**config.mk**
```make
export PLATFORM = ihp-sg13g2
export DESIGN_NAME = ps2_keymap
export DESIGN_NICKNAME = d
export VERILOG_FILES = /design/src/rtl/ps2_pkg.sv /design/src/rtl/byte_fifo.sv /design/src/rtl/ps2_keymap.sv
export SDC_FILE = /design/constraint.sdc
export NUM_CORES = 1
export LEC_CHECK = 0
export ABC_AREA = 1
export BUFFER_PORTS_ARGS = -buffer_cell sg13g2_buf_1
export CAP_MARGIN = 20
export CORE_MARGIN = 20
export CORE_UTILIZATION = 65
export CTS_CLUSTER_SIZE = 7
export DETAILED_ROUTE_END_ITERATION = 7
export HOLD_SLACK_MARGIN = 0.08
export PLACE_DENSITY = 0.86
export SKIP_LAST_GASP = 1
export SYNTH_ARGS = -nofsm -noshare
export SYNTH_HDL_FRONTEND = slang
export SYNTH_SLANG_ARGS = --single-unit
```
**constraint.sdc**
```tcl
create_clock -name clk100 -period 3.5 [get_ports clk100]
set_input_delay 0.35 -clock clk100 [delete_from_list [all_inputs] [get_ports clk100]]
set_output_delay 0.35 -clock clk100 [all_outputs]
set_load 0.03 [all_outputs]
```
**src/rtl/ps2_pkg.sv**
```systemverilog
`default_nettype none
// ============================================================================
// Module      : ps2_pkg
// Description : Shared PS/2 Set 2 scancode constants, ASCII/VT100 constants
//               and the decoder state enumeration for ps2_keymap.
// Revision    : 1.0 - initial release
// ============================================================================
package ps2_pkg;

  // Prefix and framing scancodes
  localparam logic [7:0] c_SC_E0     = 8'hE0;
  localparam logic [7:0] c_SC_E1     = 8'hE1;
  localparam logic [7:0] c_SC_F0     = 8'hF0;

  // Modifier scancodes (ctrl is 14 plain for left, E0 14 for right)
  localparam logic [7:0] c_SC_LSHIFT = 8'h12;
  localparam logic [7:0] c_SC_RSHIFT = 8'h59;
  localparam logic [7:0] c_SC_CTRL   = 8'h14;
  localparam logic [7:0] c_SC_CAPS   = 8'h58;

  // Extended (E0-prefixed) arrow scancodes
  localparam logic [7:0] c_SC_UP     = 8'h75;
  localparam logic [7:0] c_SC_DOWN   = 8'h72;
  localparam logic [7:0] c_SC_RIGHT  = 8'h74;
  localparam logic [7:0] c_SC_LEFT   = 8'h6B;

  // ASCII / VT100 output bytes
  localparam logic [7:0] c_ASCII_ESC  = 8'h1B;
  localparam logic [7:0] c_ASCII_LBR  = 8'h5B;
  localparam logic [7:0] c_VT_UP      = 8'h41;
  localparam logic [7:0] c_VT_DOWN    = 8'h42;
  localparam logic [7:0] c_VT_RIGHT   = 8'h43;
  localparam logic [7:0] c_VT_LEFT    = 8'h44;
  localparam logic [7:0] c_UPPER_MASK = 8'hDF;  // clears the lowercase bit
  localparam logic [7:0] c_CTRL_MASK  = 8'h1F;

  // Number of bytes following E1 in the pause sequence
  localparam logic [2:0] c_PAUSE_SKIP = 3'd7;

  typedef enum logic [2:0] {
    ST_IDLE    = 3'd0,
    ST_EXT     = 3'd1,
    ST_BRK     = 3'd2,
    ST_EXT_BRK = 3'd3,
    ST_SKIP    = 3'd4
  } dec_state_t;

endpackage
`default_nettype wire

```
**src/rtl/byte_fifo.sv**
```systemverilog
`default_nettype none
// ============================================================================
// Module      : byte_fifo
// Description : Synchronous byte FIFO, power-of-two depth, extra pointer bit
//               distinguishes full from empty. Pop frees space before push.
// Revision    : 1.0 - initial release
// ============================================================================
module byte_fifo #(
  parameter int DEPTH = 8
) (
  input  logic                     clk,
  input  logic                     rst,
  input  logic                     push,
  input  logic [7:0]               din,
  input  logic                     pop,
  output logic [7:0]               dout,
  output logic                     full,
  output logic                     empty,
  output logic [$clog2(DEPTH):0]   count
);

  localparam int              c_AW      = $clog2(DEPTH);
  localparam logic [c_AW:0]   c_PTR_ONE = 1;

  logic [7:0]    r_mem [DEPTH];
  logic [c_AW:0] r_wr_ptr;
  logic [c_AW:0] r_rd_ptr;
  logic          w_do_pop;
  logic          w_do_push;

  assign empty     = (r_wr_ptr == r_rd_ptr);
  assign full      = (r_wr_ptr[c_AW] != r_rd_ptr[c_AW]) &&
                     (r_wr_ptr[c_AW-1:0] == r_rd_ptr[c_AW-1:0]);
  assign count     = r_wr_ptr - r_rd_ptr;
  assign w_do_pop  = pop && !empty;
  assign w_do_push = push && (!full || w_do_pop);
  // Head is forced to zero when empty so the visible byte is defined after reset
  assign dout      = empty ? 8'h00 : r_mem[r_rd_ptr[c_AW-1:0]];

  // Pointer update; both may move in the same cycle
  always_ff @(posedge clk) begin
    if (rst) begin
      r_wr_ptr <= '0;
      r_rd_ptr <= '0;
    end else begin
      if (w_do_push) r_wr_ptr <= r_wr_ptr + c_PTR_ONE;
      if (w_do_pop)  r_rd_ptr <= r_rd_ptr + c_PTR_ONE;
    end
  end

  // Storage write; contents need no reset because empty masks the head
  always_ff @(posedge clk) begin
    if (w_do_push) r_mem[r_wr_ptr[c_AW-1:0]] <= din;
  end

endmodule
`default_nettype wire

```
**src/rtl/ps2_keymap.sv**
```systemverilog
`default_nettype none
// ============================================================================
// Module      : ps2_keymap
// Description : PS/2 Set 2 scancode to ASCII / VT100 translator with modifier
//               tracking, one-byte pending register and an output byte FIFO.
// Revision    : 1.0 - initial release
// ============================================================================
module ps2_keymap import ps2_pkg::*; #(
  parameter int FIFO_DEPTH = 8
) (
  input  logic       clk100,
  input  logic       rst,
  input  logic [7:0] rx_data,
  input  logic       rx_valid,
  output logic [7:0] out_data,
  output logic       out_valid,
  input  logic       out_ready,
  output logic       overflow,
  output logic       caps_led
);

  localparam int                c_AW      = $clog2(FIFO_DEPTH);
  localparam logic [c_AW+1:0]   c_DEPTH_V = FIFO_DEPTH[c_AW+1:0];

  // Lowercase letter for a scancode, zero when not a letter
  function automatic logic [7:0] letter_lc(input logic [7:0] sc);
    case (sc)
      8'h1C: return "a";  8'h32: return "b";  8'h21: return "c";  8'h23: return "d";
      8'h24: return "e";  8'h2B: return "f";  8'h34: return "g";  8'h33: return "h";
      8'h43: return "i";  8'h3B: return "j";  8'h42: return "k";  8'h4B: return "l";
      8'h3A: return "m";  8'h31: return "n";  8'h44: return "o";  8'h4D: return "p";
      8'h15: return "q";  8'h2D: return "r";  8'h1B: return "s";  8'h2C: return "t";
      8'h3C: return "u";  8'h2A: return "v";  8'h1D: return "w";  8'h22: return "x";
      8'h35: return "y";  8'h1A: return "z";
      default: return 8'h00;
    endcase
  endfunction

  // {unshifted, shifted} for digits, punctuation and control keys, zero if unmapped
  function automatic logic [15:0] sym_map(input logic [7:0] sc);
    case (sc)
      8'h16: return "1!";  8'h1E: return "2@";  8'h26: return "3#";  8'h25: return "4$";
      8'h2E: return "5%";  8'h36: return "6^";  8'h3D: return "7&";  8'h3E: return "8*";
      8'h46: return "9(";  8'h45: return "0)";  8'h0E: return "`~";  8'h4E: return "-_";
      8'h55: return "=+";  8'h54: return "[{";  8'h5B: return "]}";  8'h5D: return 16'h5C7C;
      8'h4C: return ";:";  8'h52: return 16'h2722; 8'h41: return ",<";  8'h49: return ".>";
      8'h4A: return "/?";
      8'h29: return 16'h2020;  8'h5A: return 16'h0D0D;  8'h66: return 16'h0808;
      8'h0D: return 16'h0909;  8'h76: return 16'h1B1B;
      default: return 16'h0000;
    endcase
  endfunction

  dec_state_t    r_state;
  logic [2:0]    r_skip;
  logic          r_lshift, r_rshift, r_lctrl, r_rctrl, r_caps;
  logic          r_in_vld;
  logic [7:0]    r_in_data;
  logic [1:0]    r_seq_cnt;
  logic [7:0]    r_seq_last;
  logic          r_overflow;

  logic          w_busy, w_take, w_rx_drop;
  logic          w_is_make, w_is_break, w_ext;
  logic [7:0]    w_letter;
  logic [15:0]   w_sym;
  logic          w_shift, w_ctrl;
  logic [1:0]    w_emit_cnt;
  logic [7:0]    w_emit_byte, w_emit_last;
  logic          w_fits, w_emit_ok, w_emit_drop;
  logic          w_push, w_pop, w_full, w_empty;
  logic [7:0]    w_din;
  logic [c_AW:0] w_count;
  logic [c_AW+1:0] w_space;

  assign w_busy    = (r_seq_cnt != 2'd0);
  assign w_take    = r_in_vld && !w_busy;
  assign w_rx_drop = rx_valid && r_in_vld && !w_take;
  assign w_letter  = letter_lc(r_in_data);
  assign w_sym     = sym_map(r_in_data);
  assign w_shift   = r_lshift | r_rshift;
  assign w_ctrl    = r_lctrl | r_rctrl;

  // Classify the byte being decoded as a make or break event
  always_comb begin
    w_is_make  = 1'b0;
    w_is_break = 1'b0;
    w_ext      = 1'b0;
    if (w_take) begin
      case (r_state)
        ST_IDLE:    w_is_make = (r_in_data != c_SC_E0) && (r_in_data != c_SC_F0) &&
                                (r_in_data != c_SC_E1);
        ST_EXT:     begin w_is_make = (r_in_data != c_SC_F0); w_ext = 1'b1; end
        ST_BRK:     w_is_break = 1'b1;
        ST_EXT_BRK: begin w_is_break = 1'b1; w_ext = 1'b1; end
        default:    ;
      endcase
    end
  end

  // Select the bytes a make event produces
  always_comb begin
    w_emit_cnt  = 2'd0;
    w_emit_byte = 8'h00;
    w_emit_last = 8'h00;
    if (w_is_make) begin
      if (w_ext) begin
        w_emit_byte = c_ASCII_ESC;
        case (r_in_data)
          c_SC_UP:    begin w_emit_cnt = 2'd3; w_emit_last = c_VT_UP;    end
          c_SC_DOWN:  begin w_emit_cnt = 2'd3; w_emit_last = c_VT_DOWN;  end
          c_SC_RIGHT: begin w_emit_cnt = 2'd3; w_emit_last = c_VT_RIGHT; end
          c_SC_LEFT:  begin w_emit_cnt = 2'd3; w_emit_last = c_VT_LEFT;  end
          default:    w_emit_byte = 8'h00;
        endcase
      end else if (w_letter != 8'h00) begin
        w_emit_cnt = 2'd1;
        if (w_ctrl)                w_emit_byte = w_letter & c_UPPER_MASK & c_CTRL_MASK;
        else if (w_shift ^ r_caps) w_emit_byte = w_letter & c_UPPER_MASK;
        else                       w_emit_byte = w_letter;
      end else if (w_sym != 16'h0000) begin
        w_emit_cnt  = 2'd1;
        w_emit_byte = w_shift ? w_sym[7:0] : w_sym[15:8];
      end
    end
  end

  // Space available this cycle counts a simultaneous pop as already freed
  assign w_pop       = out_ready && !w_empty;
  assign w_space     = (w_full ? '0 : c_DEPTH_V - {1'b0, w_count}) + {{(c_AW+1){1'b0}}, w_pop};
  assign w_fits      = ({{c_AW{1'b0}}, w_emit_cnt} <= w_space);
  assign w_emit_ok   = (w_emit_cnt != 2'd0) && w_fits;
  assign w_emit_drop = (w_emit_cnt != 2'd0) && !w_fits;
  assign w_push      = w_busy || w_emit_ok;
  assign w_din       = w_busy ? ((r_seq_cnt == 2'd2) ? c_ASCII_LBR : r_seq_last) : w_emit_byte;

  // Input / pending register: refills when empty or when its byte is consumed
  always_ff @(posedge clk100) begin
    if (rst) begin
      r_in_vld  <= 1'b0;
      r_in_data <= 8'h00;
    end else if (rx_valid && (!r_in_vld || w_take)) begin
      r_in_vld  <= 1'b1;
      r_in_data <= rx_data;
    end else if (w_take) begin
      r_in_vld  <= 1'b0;
    end
  end

  // Tail of a 3-byte escape sequence: remaining count and final byte
  always_ff @(posedge clk100) begin
    if (rst) begin
      r_seq_cnt  <= 2'd0;
      r_seq_last <= 8'h00;
    end else if (w_busy) begin
      r_seq_cnt  <= r_seq_cnt - 2'd1;
    end else if (w_emit_ok && (w_emit_cnt == 2'd3)) begin
      r_seq_cnt  <= 2'd2;
      r_seq_last <= w_emit_last;
    end
  end

  // Prefix decoder and modifier state; modifiers update even when output drops
  always_ff @(posedge clk100) begin
    if (rst) begin
      r_state  <= ST_IDLE;
      r_skip   <= 3'd0;
      r_lshift <= 1'b0;
      r_rshift <= 1'b0;
      r_lctrl  <= 1'b0;
      r_rctrl  <= 1'b0;
      r_caps   <= 1'b0;
    end else if (w_take) begin
      case (r_state)
        ST_IDLE: begin
          if (r_in_data == c_SC_E0)      r_state <= ST_EXT;
          else if (r_in_data == c_SC_F0) r_state <= ST_BRK;
          else if (r_in_data == c_SC_E1) begin
            r_state <= ST_SKIP;
            r_skip  <= c_PAUSE_SKIP;
          end
        end
        ST_EXT:  r_state <= (r_in_data == c_SC_F0) ? ST_EXT_BRK : ST_IDLE;
        ST_SKIP: begin
          r_skip <= (r_skip == 3'd0) ? 3'd0 : r_skip - 3'd1;
          if (r_skip <= 3'd1) r_state <= ST_IDLE;
        end
        default: r_state <= ST_IDLE;
      endcase
      if (w_is_make) begin
        if (w_ext) begin
          if (r_in_data == c_SC_CTRL) r_rctrl <= 1'b1;
        end else begin
          case (r_in_data)
            c_SC_LSHIFT: r_lshift <= 1'b1;
            c_SC_RSHIFT: r_rshift <= 1'b1;
            c_SC_CTRL:   r_lctrl  <= 1'b1;
            c_SC_CAPS:   r_caps   <= ~r_caps;
            default:     ;
          endcase
        end
      end
      if (w_is_break) begin
        if (w_ext) begin
          if (r_in_data == c_SC_CTRL) r_rctrl <= 1'b0;
        end else begin
          case (r_in_data)
            c_SC_LSHIFT: r_lshift <= 1'b0;
            c_SC_RSHIFT: r_rshift <= 1'b0;
            c_SC_CTRL:   r_lctrl  <= 1'b0;
            default:     ;
          endcase
        end
      end
    end
  end

  // Single pulse for any dropped input byte or dropped emission
  always_ff @(posedge clk100) begin
    if (rst) r_overflow <= 1'b0;
    else     r_overflow <= w_rx_drop | w_emit_drop;
  end

  byte_fifo #(.DEPTH(FIFO_DEPTH)) u_fifo (
    .clk   (clk100),
    .rst   (rst),
    .push  (w_push),
    .din   (w_din),
    .pop   (out_ready),
    .dout  (out_data),
    .full  (w_full),
    .empty (w_empty),
    .count (w_count)
  );

  assign out_valid = !w_empty;
  assign overflow  = r_overflow;
  assign caps_led  = r_caps;

endmodule
`default_nettype wire

```
==> results of run 1 <==
==> stage by stage <==
step | hold WS, ns | area (um2) | worst slack, ns | util, % | std cells
after floorplan | 0.262 | 13400 | 1.88 | - | 1030
after global placement | 0.272 | 13300 | 1.35 | 70.7 | 1046
after detailed placement | 0.277 | 13300 | 1.28 | 70.7 | 1046
after CTS | 0.106 | 14200 | 1.26 | 75.6 | 1109
after global routing | 0.105 | 14200 | 0.971 | 75.6 | 1109
final | 0.124 | 14200 | 1.22 | 75.6 | 1109
==> cell usage in the layout, fill, tap and decap left out, types with 2 or more instances in the layout <==
cell and n:
inv_2 15, nor4_1 2, nand2_2 14, tiehi 114, nand3b_1 4, dfrbpq_1 114, nor3_1 20, nor2_1 97
o21ai_1 119, and2_1 4, nand4_1 22, a21oi_1 72, mux2_1 7, inv_4 3, a22oi_1 14, nor2_2 12
a221oi_1 2, buf_8 16, nor3_2 8, buf_4 33, nor2b_1 12, a21oi_2 2, a21o_1 8, inv_1 98
nand2b_1 16, nand2_1 161, xnor2_1 6, nand3_1 40, xor2_1 4, buf_1 66
==> synth_stat cells <==
| master | n | share of area (%) |
|---|---|---|
| nor2b_2 | 1 | 0.10 |
| buf_1 | 23 | 1.3 |
| buf_2 | 10 | 0.72 |
| inv_2 | 15 | 0.87 |
| and3_1 | 1 | 0.10 |
| a21oi_1 | 72 | 5.2 |
| nor4_2 | 1 | 0.17 |
| nand2_1 | 161 | 9.3 |
| nand3b_1 | 4 | 0.41 |
| dfrbpq_1 | 114 | 45 |
| a21oi_2 | 2 | 0.23 |
| inv_4 | 3 | 0.26 |
| nand2_2 | 14 | 1.2 |
| xnor2_1 | 6 | 0.69 |
| tielo | 1 | 0.058 |
| nor2_2 | 12 | 1.0 |
| a21o_1 | 8 | 0.81 |
| nor3_2 | 8 | 1.0 |
| nor3_1 | 20 | 1.4 |
| tiehi | 1 | 0.058 |
| mux2_1 | 7 | 1.0 |
| and2_1 | 4 | 0.29 |
| nand4_1 | 22 | 1.9 |
| nor2b_1 | 12 | 0.87 |
| buf_4 | 13 | 1.5 |
| nand2b_1 | 16 | 1.2 |
| nor2_1 | 97 | 5.6 |
| buf_8 | 4 | 0.75 |
| o21ai_1 | 119 | 8.6 |
| a221oi_1 | 2 | 0.23 |
| xor2_1 | 4 | 0.46 |
| nor4_1 | 2 | 0.17 |
| a22oi_1 | 14 | 1.2 |
| nand3_1 | 40 | 2.9 |
| inv_1 | 84 | 3.6 |
==> final timing paths <==
kind | from | endpoint | slack, ns | depth (start not counted)
setup reg to reg | r_state[1]$_SDFFE_PP0P_ | u_fifo.r_mem[1][6]$_DFFE_PP_ | 1.22 | 14
hold reg to reg | r_rshift$_SDFFE_PP0P_ | r_rshift$_SDFFE_PP0P_ | 0.29 | 2
setup / recovery | r_state[1]$_SDFFE_PP0P_ | u_fifo.r_mem[1][6]$_DFFE_PP_ | 1.22 | 14
hold / removal | rx_valid | overflow$_SDFF_PP0_ | 0.12 | 3
==> critical path: stages (launching register included) <==
cell and delay (ns):
dfrbpq_1 0.24, nor3_2 0.13, nor2b_1 0.15, nand3_1 0.12
nand2_1 0.08, and2_1 0.17, buf_1 0.17, a21oi_1 0.12
a21oi_2 0.08, nor2b_2 0.05, nor2_2 0.15, nand3_1 0.34
buf_1 0.21, nand2_1 0.06, o21ai_1 0.05
==> power by group through the flow <==
stage          Sequential (W)  Combinational [W]  Clock [W]
5_1_grt               0.00184           0.000366    0.00117
2_1_floorplan         0.00185           0.000263          0
3_5_place_dp          0.00186           0.000316          0
6_report              0.00184           0.000328    0.00110
3_3_place_gp          0.00186           0.000312          0
4_1_cts               0.00184           0.000319    0.00110
==> final cells by class <==
type,count,area share [%]
multi-input combinational,649,40.7
sequential,114,39.3
clock inverter,14,0.536
timing repair buffer,66,3.37
tie,115,5.87
clock buffer,49,6.02
inverter,102,4.21
==> logic make-up (layout without fill, tap and decap cells) <==
| logic type | count (synthesis) | after routing | synth area share [%] |
|---|---|---|---|
| buf+inv | 152 | 231 | 9.09 |
| xor+xnor | 10 | 10 | 1.16 |
| compound gates | 217 | 217 | 16.3 |
| mux | 7 | 7 | 1.01 |
| other cells | 2 | 115 | 0.116 |
| flops | 114 | 114 | 44.6 |
| simple gates | 415 | 415 | 27.8 |
==> routing by layer <==
metal	vias to the layer above	track usage [%]	share of wire [%]	wire length [um]
Metal3	304	14.5	39	9200
Metal2	2904	28.3	54	12700
Metal4	4	0.330	7.0	1640
Metal1	3365	-	-	-
Metal5	-	0	0.15	35
==> results_dict.tcl, run 1 <==
set metrics [dict create \
    p_int_w 0.00261 \
    clk_pin_slew_ns 0.03 \
    drcViolationCount 0 \
    finalCritPeriodShare_pct 65.0 \
    diodes 0 \
    cts_max_path_buffers 3 \
    start_util_pct 66.6 \
    antenna_found_initial 0 \
    status "complete, but fails checks" \
    finalMaxSlewViolations 0 \
    ys_seq_area_share_pct 44.6 \
    drt_pass1_iterations 5 \
    drive_gt1_share_pct 9.47 \
    rows 36 \
    cts_hold_buffers 0 \
    avgSynthCellArea_um2 13.7 \
    multi_input_area_um2 5800 \
    grt_first_pass_wirelength_um 38400 \
    insertion_delay_ns 0.43 \
    violations "fanout limit" \
    fin_crit_ns 2.28 \
    comb_power_share_pct 10.0 \
    via_per_inst 5.93 \
    numCtsBuffers 49 \
    clkPwrFrac_pct 33.6 \
    portBuffers 21 \
    cp-start-kind "flop" \
    fin_skew_ns 0.0112 \
    critical_path_class "flop to flop" \
    drt_iter0_drc 442 \
    gp_congestion 0.524 \
    setup_violations 0 \
    cts_setup_buffers 0 \
    crit_path_end_kind "flop" \
    postCtsResizedCells 0 \
    core_um2 18800 \
    crit_required_ns 3.78 \
    fp.dieH_um 179 \
    hpwlAfterDp_um 17800 \
    vdd_drop_max_mv 3.59 \
    cap_violations 0 \
    fillCellCount 859 \
    synth_seq_cells 114 \
    rsz0062_at_grt "no" \
    route.vias.total 6577 \
    htreeDepth 5 \
    postSynthCellCount 917 \
    arrival_ns 2.55 \
    grt_pass1_vias 6284 \
    cellPowerDensity_nw_per_um2 229 \
    fin_nets 1109 \
    power_leakage_nw 359 \
    root_buffer "buf_4" \
    finalPower_w 0.00326 \
    fanout_violations 1 \
    die_w_um 179 \
    gr-total-overflow 0 \
    max_freq_mhz 439 \
    post_drt_wl_per_cell_um 21.3 \
    grt_max_degree 17 \
    holdCritPathClass "input pin to flop" \
    clock-sinks 114 \
    area_delta_synth_final_pct 13.5 \
    drt-total-wl_um 23600 \
    worstMarginPinSlew_ns 0.676 \
    p_switching_w 0.000651 \
    critPathMaxFanout 8 \
    finalSetupTns_ns 0 \
    hold_viol_final 0 \
    seq_power_share_pct 56.3 \
    switching_share_pct 20.0 \
    ant_nets 0 \
    dieArea_um2 32000 \
    seq_area_um2 5580 \
    synth_cell_type_count 35 \
    grt.total_usage_pct 10.4 \
    io_pins 23 \
    yosys_warnings 1 \
    taps 0 \
    timing.slew.headroom_pct 73.1 \
    syn_area_um2 12500 \
    cts_tree "done" \
]
Note: power is estimated with default switching activity, not from simulation.
==> inputs of run 2 (changes only) <==
--- a/config.mk
+++ b/config.mk
@@ -9,11 +9,11 @@
 export BUFFER_PORTS_ARGS = -buffer_cell sg13g2_buf_1
 export CAP_MARGIN = 20
 export CORE_MARGIN = 20
-export CORE_UTILIZATION = 65
+export CORE_UTILIZATION = 56
 export CTS_CLUSTER_SIZE = 7
 export DETAILED_ROUTE_END_ITERATION = 7
 export HOLD_SLACK_MARGIN = 0.08
-export PLACE_DENSITY = 0.86
+export PLACE_DENSITY = 0.78
 export SKIP_LAST_GASP = 1
 export SYNTH_ARGS = -nofsm -noshare
 export SYNTH_HDL_FRONTEND = slang
==> constraint.sdc (replaced) <==
create_clock -name clk100 -period 2.05 [get_ports clk100]
set_input_delay 0.205 -clock clk100 [delete_from_list [all_inputs] [get_ports clk100]]
set_output_delay 0.205 -clock clk100 [all_outputs]
set_load 0.03 [all_outputs]
==> run 2 against run 1 <==
  * The run still ends with fanout limit unresolved
  * Fmax up 18%
  * Combinational power up 82%
  * Design area increased by 8.1%
  * Final cell count grew 4.1%
  * Global-route usage decreased by 1.1 points
  * Routed wire length up 4.0%
  * Count of clock-buffer cells in the layout unchanged
  * Sequential share of layout area down 2.9 points
  * Non-clock buffer count grew 45
  * Critical path type unchanged
  * Largest power group is now the clock network
==> results_dict.tcl, run 2 (same netlist as run 1, synthesis figures left out) <==
set metrics [dict create \
    status "complete, but fails checks" \
    violations "fanout limit" \
    gp_congestion 0.499 \
    setup_violations 0 \
    setup_ws_ns 0.114 \
    grt_pass1_vias 6361 \
    finalMaxSlewViolations 0 \
    fin_skew_ns 0.00643 \
    crit_path_end_kind "flop" \
    worstMarginPinSlew_ns 0.356 \
    critical_path_class "flop to flop" \
    diodes 0 \
    drive_gt1_share_pct 11.1 \
    fin_crit_ns 1.94 \
    numCtsBuffers 49 \
    fin_nets 1154 \
    dp_slack_ns 0.0213 \
    taps 0 \
    fanout_violations 1 \
    cts_tree "done" \
    area_delta_synth_final_pct 22.6 \
    ant_nets 0 \
    final_common_cell "nand2_1" \
    core_um2 21400 \
    insertion_delay_ns 0.37 \
    crit_required_ns 2.29 \
    power_leakage_nw 466 \
    fp.dieH_um 190 \
    cp-start-kind "flop" \
    finalPower_w 0.00697 \
    clock-sinks 114 \
    fin_cells 1154 \
    final_cell_mix "158 x nand2_1, 119 x o21ai_1, 114 x dfrbpq_1, 114 x tiehi, 97 x inv_1" \
    io_pins 23 \
    critPathMaxFanout 7 \
    max_freq_mhz 517 \
    rows 38 \
    route.vias.total 6723 \
    arrival_ns 2.17 \
    cap_violations 0 \
    drt_iter0_drc 466 \
    root_buffer "buf_8" \
    drcViolationCount 0 \
    finalCritPeriodShare_pct 94.4 \
    die_w_um 190 \
    cts_max_path_buffers 3 \
    dp.cells 1064 \
    gr-total-overflow 0 \
    post_drt_wl_per_cell_um 21.3 \
    startpoint "r_seq_cnt[0]$_SDFFE_PP0P_" \
    drt_pass1_iterations 5 \
    via_per_inst 5.83 \
    start_util_pct 58.5 \
    htreeDepth 5 \
    antenna_found_initial 0 \
    holdCritPathClass "input pin to flop" \
    worstReg2RegStart "r_seq_cnt[0]$_SDFFE_PP0P_" \
    hpwlAfterDp_um 18300 \
    timing.slew.headroom_pct 85.8 \
    grt_max_degree 17 \
    clk_pin_slew_ns 0.02 \
    hold_viol_final 0 \
    grt_first_pass_wirelength_um 39000 \
    drt-total-wl_um 24500 \
    vdd_drop_max_mv 6.06 \
    grt.total_usage_pct 9.23 \
    cellPowerDensity_nw_per_um2 453 \
    min_from "rst" \
    rsz0062_at_grt "yes" \
    portBuffers 21 \
    dieArea_um2 36000 \
]
==> run 2: stage by stage <==
stage / TNS [ns] / area [um2] / hold WS [ns] / utilization, %
2_1_floorplan: 0 / 13400 / 0.262 / -
3_3_place_gp: 0 / 13500 / 0.274 / 62.8
3_5_place_dp: 0 / 13500 / 0.277 / 62.8
4_1_cts: 0 / 15200 / 0.0946 / 70.7
5_1_grt: -0.204 / 15400 / 0.0981 / 71.7
6_report: 0 / 15400 / 0.117 / 71.7
==> run 2: worst paths after layout <==
kind | end | cells after the start | slack (ns)
min | r_in_data[1]$_SDFFE_PP0P_ | 2 | 0.12
max | flop | 19 | 0.11
min reg2reg | r_rshift$_SDFFE_PP0P_ | 2 | 0.28
max reg2reg | flop | 19 | 0.11
==> run 2: cell type report <==
cell class,instances,area [um2]
sequential,114,5580
fill,1057,6070
clock buffer,49,1500
inverter,102,601
tie,115,835
timing repair buffer,111,943
multi-input combinational,649,5830
clock inverter,14,76.2
==> run 2: routing by layer <==
layer	vias to the layer above	track usage [%]	routed length (um)
Metal3	270	13.3	9760
Metal1	3464	-	-
Metal2	2987	24.8	13100
Metal4	2	0.161	1640
Metal5	-	0	11
==> run 2: what timing repair did <==
action                                  4_1_cts  5_1_grt
endpoints found under the setup margin       14       49
hold buffers                                  5        0
resized for setup                             0       12
setup buffers                                 2       20
pin swaps                                     1        7
hold endpoints to repair                      6        0
==> run 2: power by group <==
| group | switching [W] | internal, W |
|---|---|---|
| Sequential | 0.0000301 | 0.00311 |
| Clock | 0.000896 | 0.00233 |
| Combinational | 0.000396 | 0.000201 |
| Total | 0.00132 | 0.00564 |
==> run 2: critical path: stages (launching register included) <==
cell      delay [ns]
dfrbpq_1        0.26
nor2_2          0.08
nor2_2          0.10
nor2_2          0.11
inv_4           0.05
buf_1           0.10
nor2_1          0.05
nor3_2          0.18
inv_1           0.13
nor2_2          0.11
nand2_2         0.12
inv_4           0.05
nor2_2          0.04
inv_2           0.04
nand2_1         0.06
inv_2           0.06
nand2_2         0.06
o21ai_1         0.07
nand2_2         0.09
nand4_1         0.06
==> inputs of run 3 (changes only) <==
--- a/config.mk
+++ b/config.mk
@@ -14,6 +14,7 @@
 export DETAILED_ROUTE_END_ITERATION = 7
 export HOLD_SLACK_MARGIN = 0.08
 export PLACE_DENSITY = 0.78
+export REMOVE_ABC_BUFFERS = 1
 export SKIP_LAST_GASP = 1
 export SYNTH_ARGS = -nofsm -noshare
 export SYNTH_HDL_FRONTEND = slang
==> run 3 against run 2 <==
  * The run still ends with fanout limit unresolved
  * Core utilization fell by 0.40 points
  * Via count decreased by 1.3%
  * Clock power hardly changed
  * Non-clock buffer count decreased by 6
  * Largest cell class unchanged
  * Highest routed layer unchanged
  * Global-route usage decreased by 0.21 points
  * Fmax is 0.73% higher
  * Hold slack got worse by 0.0072 ns
==> results_dict.tcl, run 3 (same netlist as run 1, synthesis figures left out) <==
set metrics [dict create \
    rows 38 \
    gr-total-overflow 0 \
    holdCritPathClass "input pin to flop" \
    vdd_drop_max_mv 6.54 \
    grt_max_degree 17 \
    insertion_delay_ns 0.37 \
    drcViolationCount 0 \
    finalPower_w 0.00698 \
    final_common_cell "nand2_1" \
    clock-sinks 114 \
    critical_path_class "flop to flop" \
    reg2reg_slack_ns 0.13 \
    cp-start-kind "flop" \
    numCtsBuffers 49 \
    cts_tree "done" \
    finalCritPeriodShare_pct 93.7 \
    timing.slew.headroom_pct 85.1 \
    rr_endpoint "u_fifo.r_mem[2][3]$_DFFE_PP_" \
    drt-total-wl_um 24200 \
    worstMarginPinSlew_ns 0.374 \
    die_w_um 190 \
    cap_violations 0 \
    route.vias.total 6636 \
    crit_required_ns 2.29 \
    setup_ws_ns 0.128 \
    cp.buffers_inverters 2 \
    fanout_violations 1 \
    setup_violations 0 \
    cpMostUsedCell "nand2_1" \
    arrival_ns 2.16 \
    reg2reg_depth 15 \
    path_cells "xor2_1 -> nor2_2 -> xnor2_1 -> xor2_1 -> nor2_1 -> nand2_1 -> nand2_1 -> a21oi_2 -> nor2b_2 -> nor3_2 -> buf_1 -> nand3_1 -> buf_4 -> nand2_1 -> nand2_1" \
    fin_skew_ns 0.0165 \
    grt_pass1_vias 6257 \
    portBuffers 21 \
    final_cell_mix "161 x nand2_1, 119 x o21ai_1, 114 x tiehi" \
    antenna_found_initial 0 \
    slowest_stage "dfrbpq_1" \
    crit_path_end_kind "flop" \
    min_from "rx_data[4]" \
    utilization_pct 71.3 \
    io_pins 23 \
    status "complete, but fails checks" \
    root_buffer "buf_8" \
    taps 0 \
    min_to "r_in_data[4]$_SDFFE_PP0P_" \
    cp_top_family "simple AND/OR/NAND/NOR gates" \
    post_drt_wl_per_cell_um 21.1 \
    cts_max_path_buffers 3 \
    drive_gt1_share_pct 10.8 \
    gp_congestion 0.498 \
    fp.dieH_um 190 \
    max_freq_mhz 520 \
    hold_viol_final 0 \
    dp.cells 1064 \
    start_util_pct 58.5 \
    ant_nets 0 \
    hpwlAfterDp_um 18000 \
    finalMaxSlewViolations 0 \
    core_um2 21400 \
    htreeDepth 5 \
    crit_path_max_incr_delay_ns 0.25 \
    grt_first_pass_wirelength_um 38300 \
    diodes 0 \
    worstReg2RegStart "u_fifo.r_wr_ptr[1]$_SDFFE_PP0P_" \
    fin_crit_ns 1.92 \
    via_per_inst 5.78 \
    clk_pin_slew_ns 0.02 \
    drt_pass1_iterations 4 \
    route.layer.metal2.wl_um 13200 \
    grt.total_usage_pct 9.02 \
    fillCellCount 1039 \
    dr_wl_metal4_um 1380 \
    cellPowerDensity_nw_per_um2 457 \
    finalSetupTns_ns 0 \
    critPathMaxFanout 7 \
    power_leakage_nw 477 \
    dp_slack_ns 0.0890 \
    fin_cells 1148 \
    wl_metal3_um 9550 \
    worstHoldPathCells 3 \
    fin_nets 1148 \
    drt_iter0_drc 382 \
    dieArea_um2 36000 \
    area_delta_synth_final_pct 22.0 \
    violations "fanout limit" \
]
[run 3: changes by cell type in the layout (fill, tap and decap cells not counted), sizes merged]
cell         delta
buf             -4
dlygate4sd3     -2
[run 3: cell type report]
type | instances | area, um2 | area share (%)
multi-input combinational | 649 | 5810 | 38.0
sequential | 114 | 5590 | 36.6
clock buffer | 49 | 1500 | 9.84
timing repair buffer | 105 | 873 | 5.71
tie | 115 | 835 | 5.46
inverter | 102 | 601 | 3.93
clock inverter | 14 | 76.2 | 0.498
[run 3: how the worst max path moves through the flow]
stage	startpoint	to	slack, ns	depth (start not counted)
6_report	u_fifo.r_wr_ptr[1]$_SDFFE_PP0P_	u_fifo.r_mem[2][3]$_DFFE_PP_	0.13	15
5_1_grt	u_fifo.r_rd_ptr[0]$_SDFFE_PP0P_	u_fifo.r_mem[2][3]$_DFFE_PP_	-0.05	17
4_1_cts	r_seq_cnt[0]$_SDFFE_PP0P_	flop	0.07	15
3_5_place_dp	r_seq_cnt[0]$_SDFFE_PP0P_	flop	0.09	15
3_3_place_gp	r_seq_cnt[0]$_SDFFE_PP0P_	flop	0.11	16
2_1_floorplan	u_fifo.r_wr_ptr[1]$_SDFFE_PP0P_	u_fifo.r_mem[2][0]$_DFFE_PP_	-0.33	13
[run 3: layer usage]
layer | part of all wire [%] | GRT usage (%) | up-vias
Metal3 | 40 | 13.2 | 245
Metal5 | 0.23 | 0 | -
Metal4 | 5.7 | 0.0372 | 9
Metal2 | 55 | 24.2 | 2933
Metal1 | - | - | 3449
[run 3: stage by stage]
stage	hold WS, ns	area (um2)
after detailed placement	0.276	13500
after global routing	0.112	15300
final	0.110	15300
after global placement	0.277	13500
after CTS	0.0805	15100
after floorplan	0.258	12800
[run 3: timing repair]
| item | in CTS | in global routing |
|---|---|---|
| endpoints found under the setup margin | 0 | 60 |
| gates resized for setup | 0 | 9 |
| hold buffers | 3 | 0 |
| setup buffers | 0 | 18 |
| endpoints found under the hold margin | 4 | 0 |
[run 3: power breakdown]
part	internal, W	switching (W)
Sequential	0.00311	0.0000290
Clock	0.00233	0.000906
Combinational	0.000206	0.000395
Total	0.00565	0.00133
[run 3: tightest hold or removal path, cell delays in order]
cell    delay (ns)
buf_1         0.05
nor2_1        0.08
nor3_2        0.08
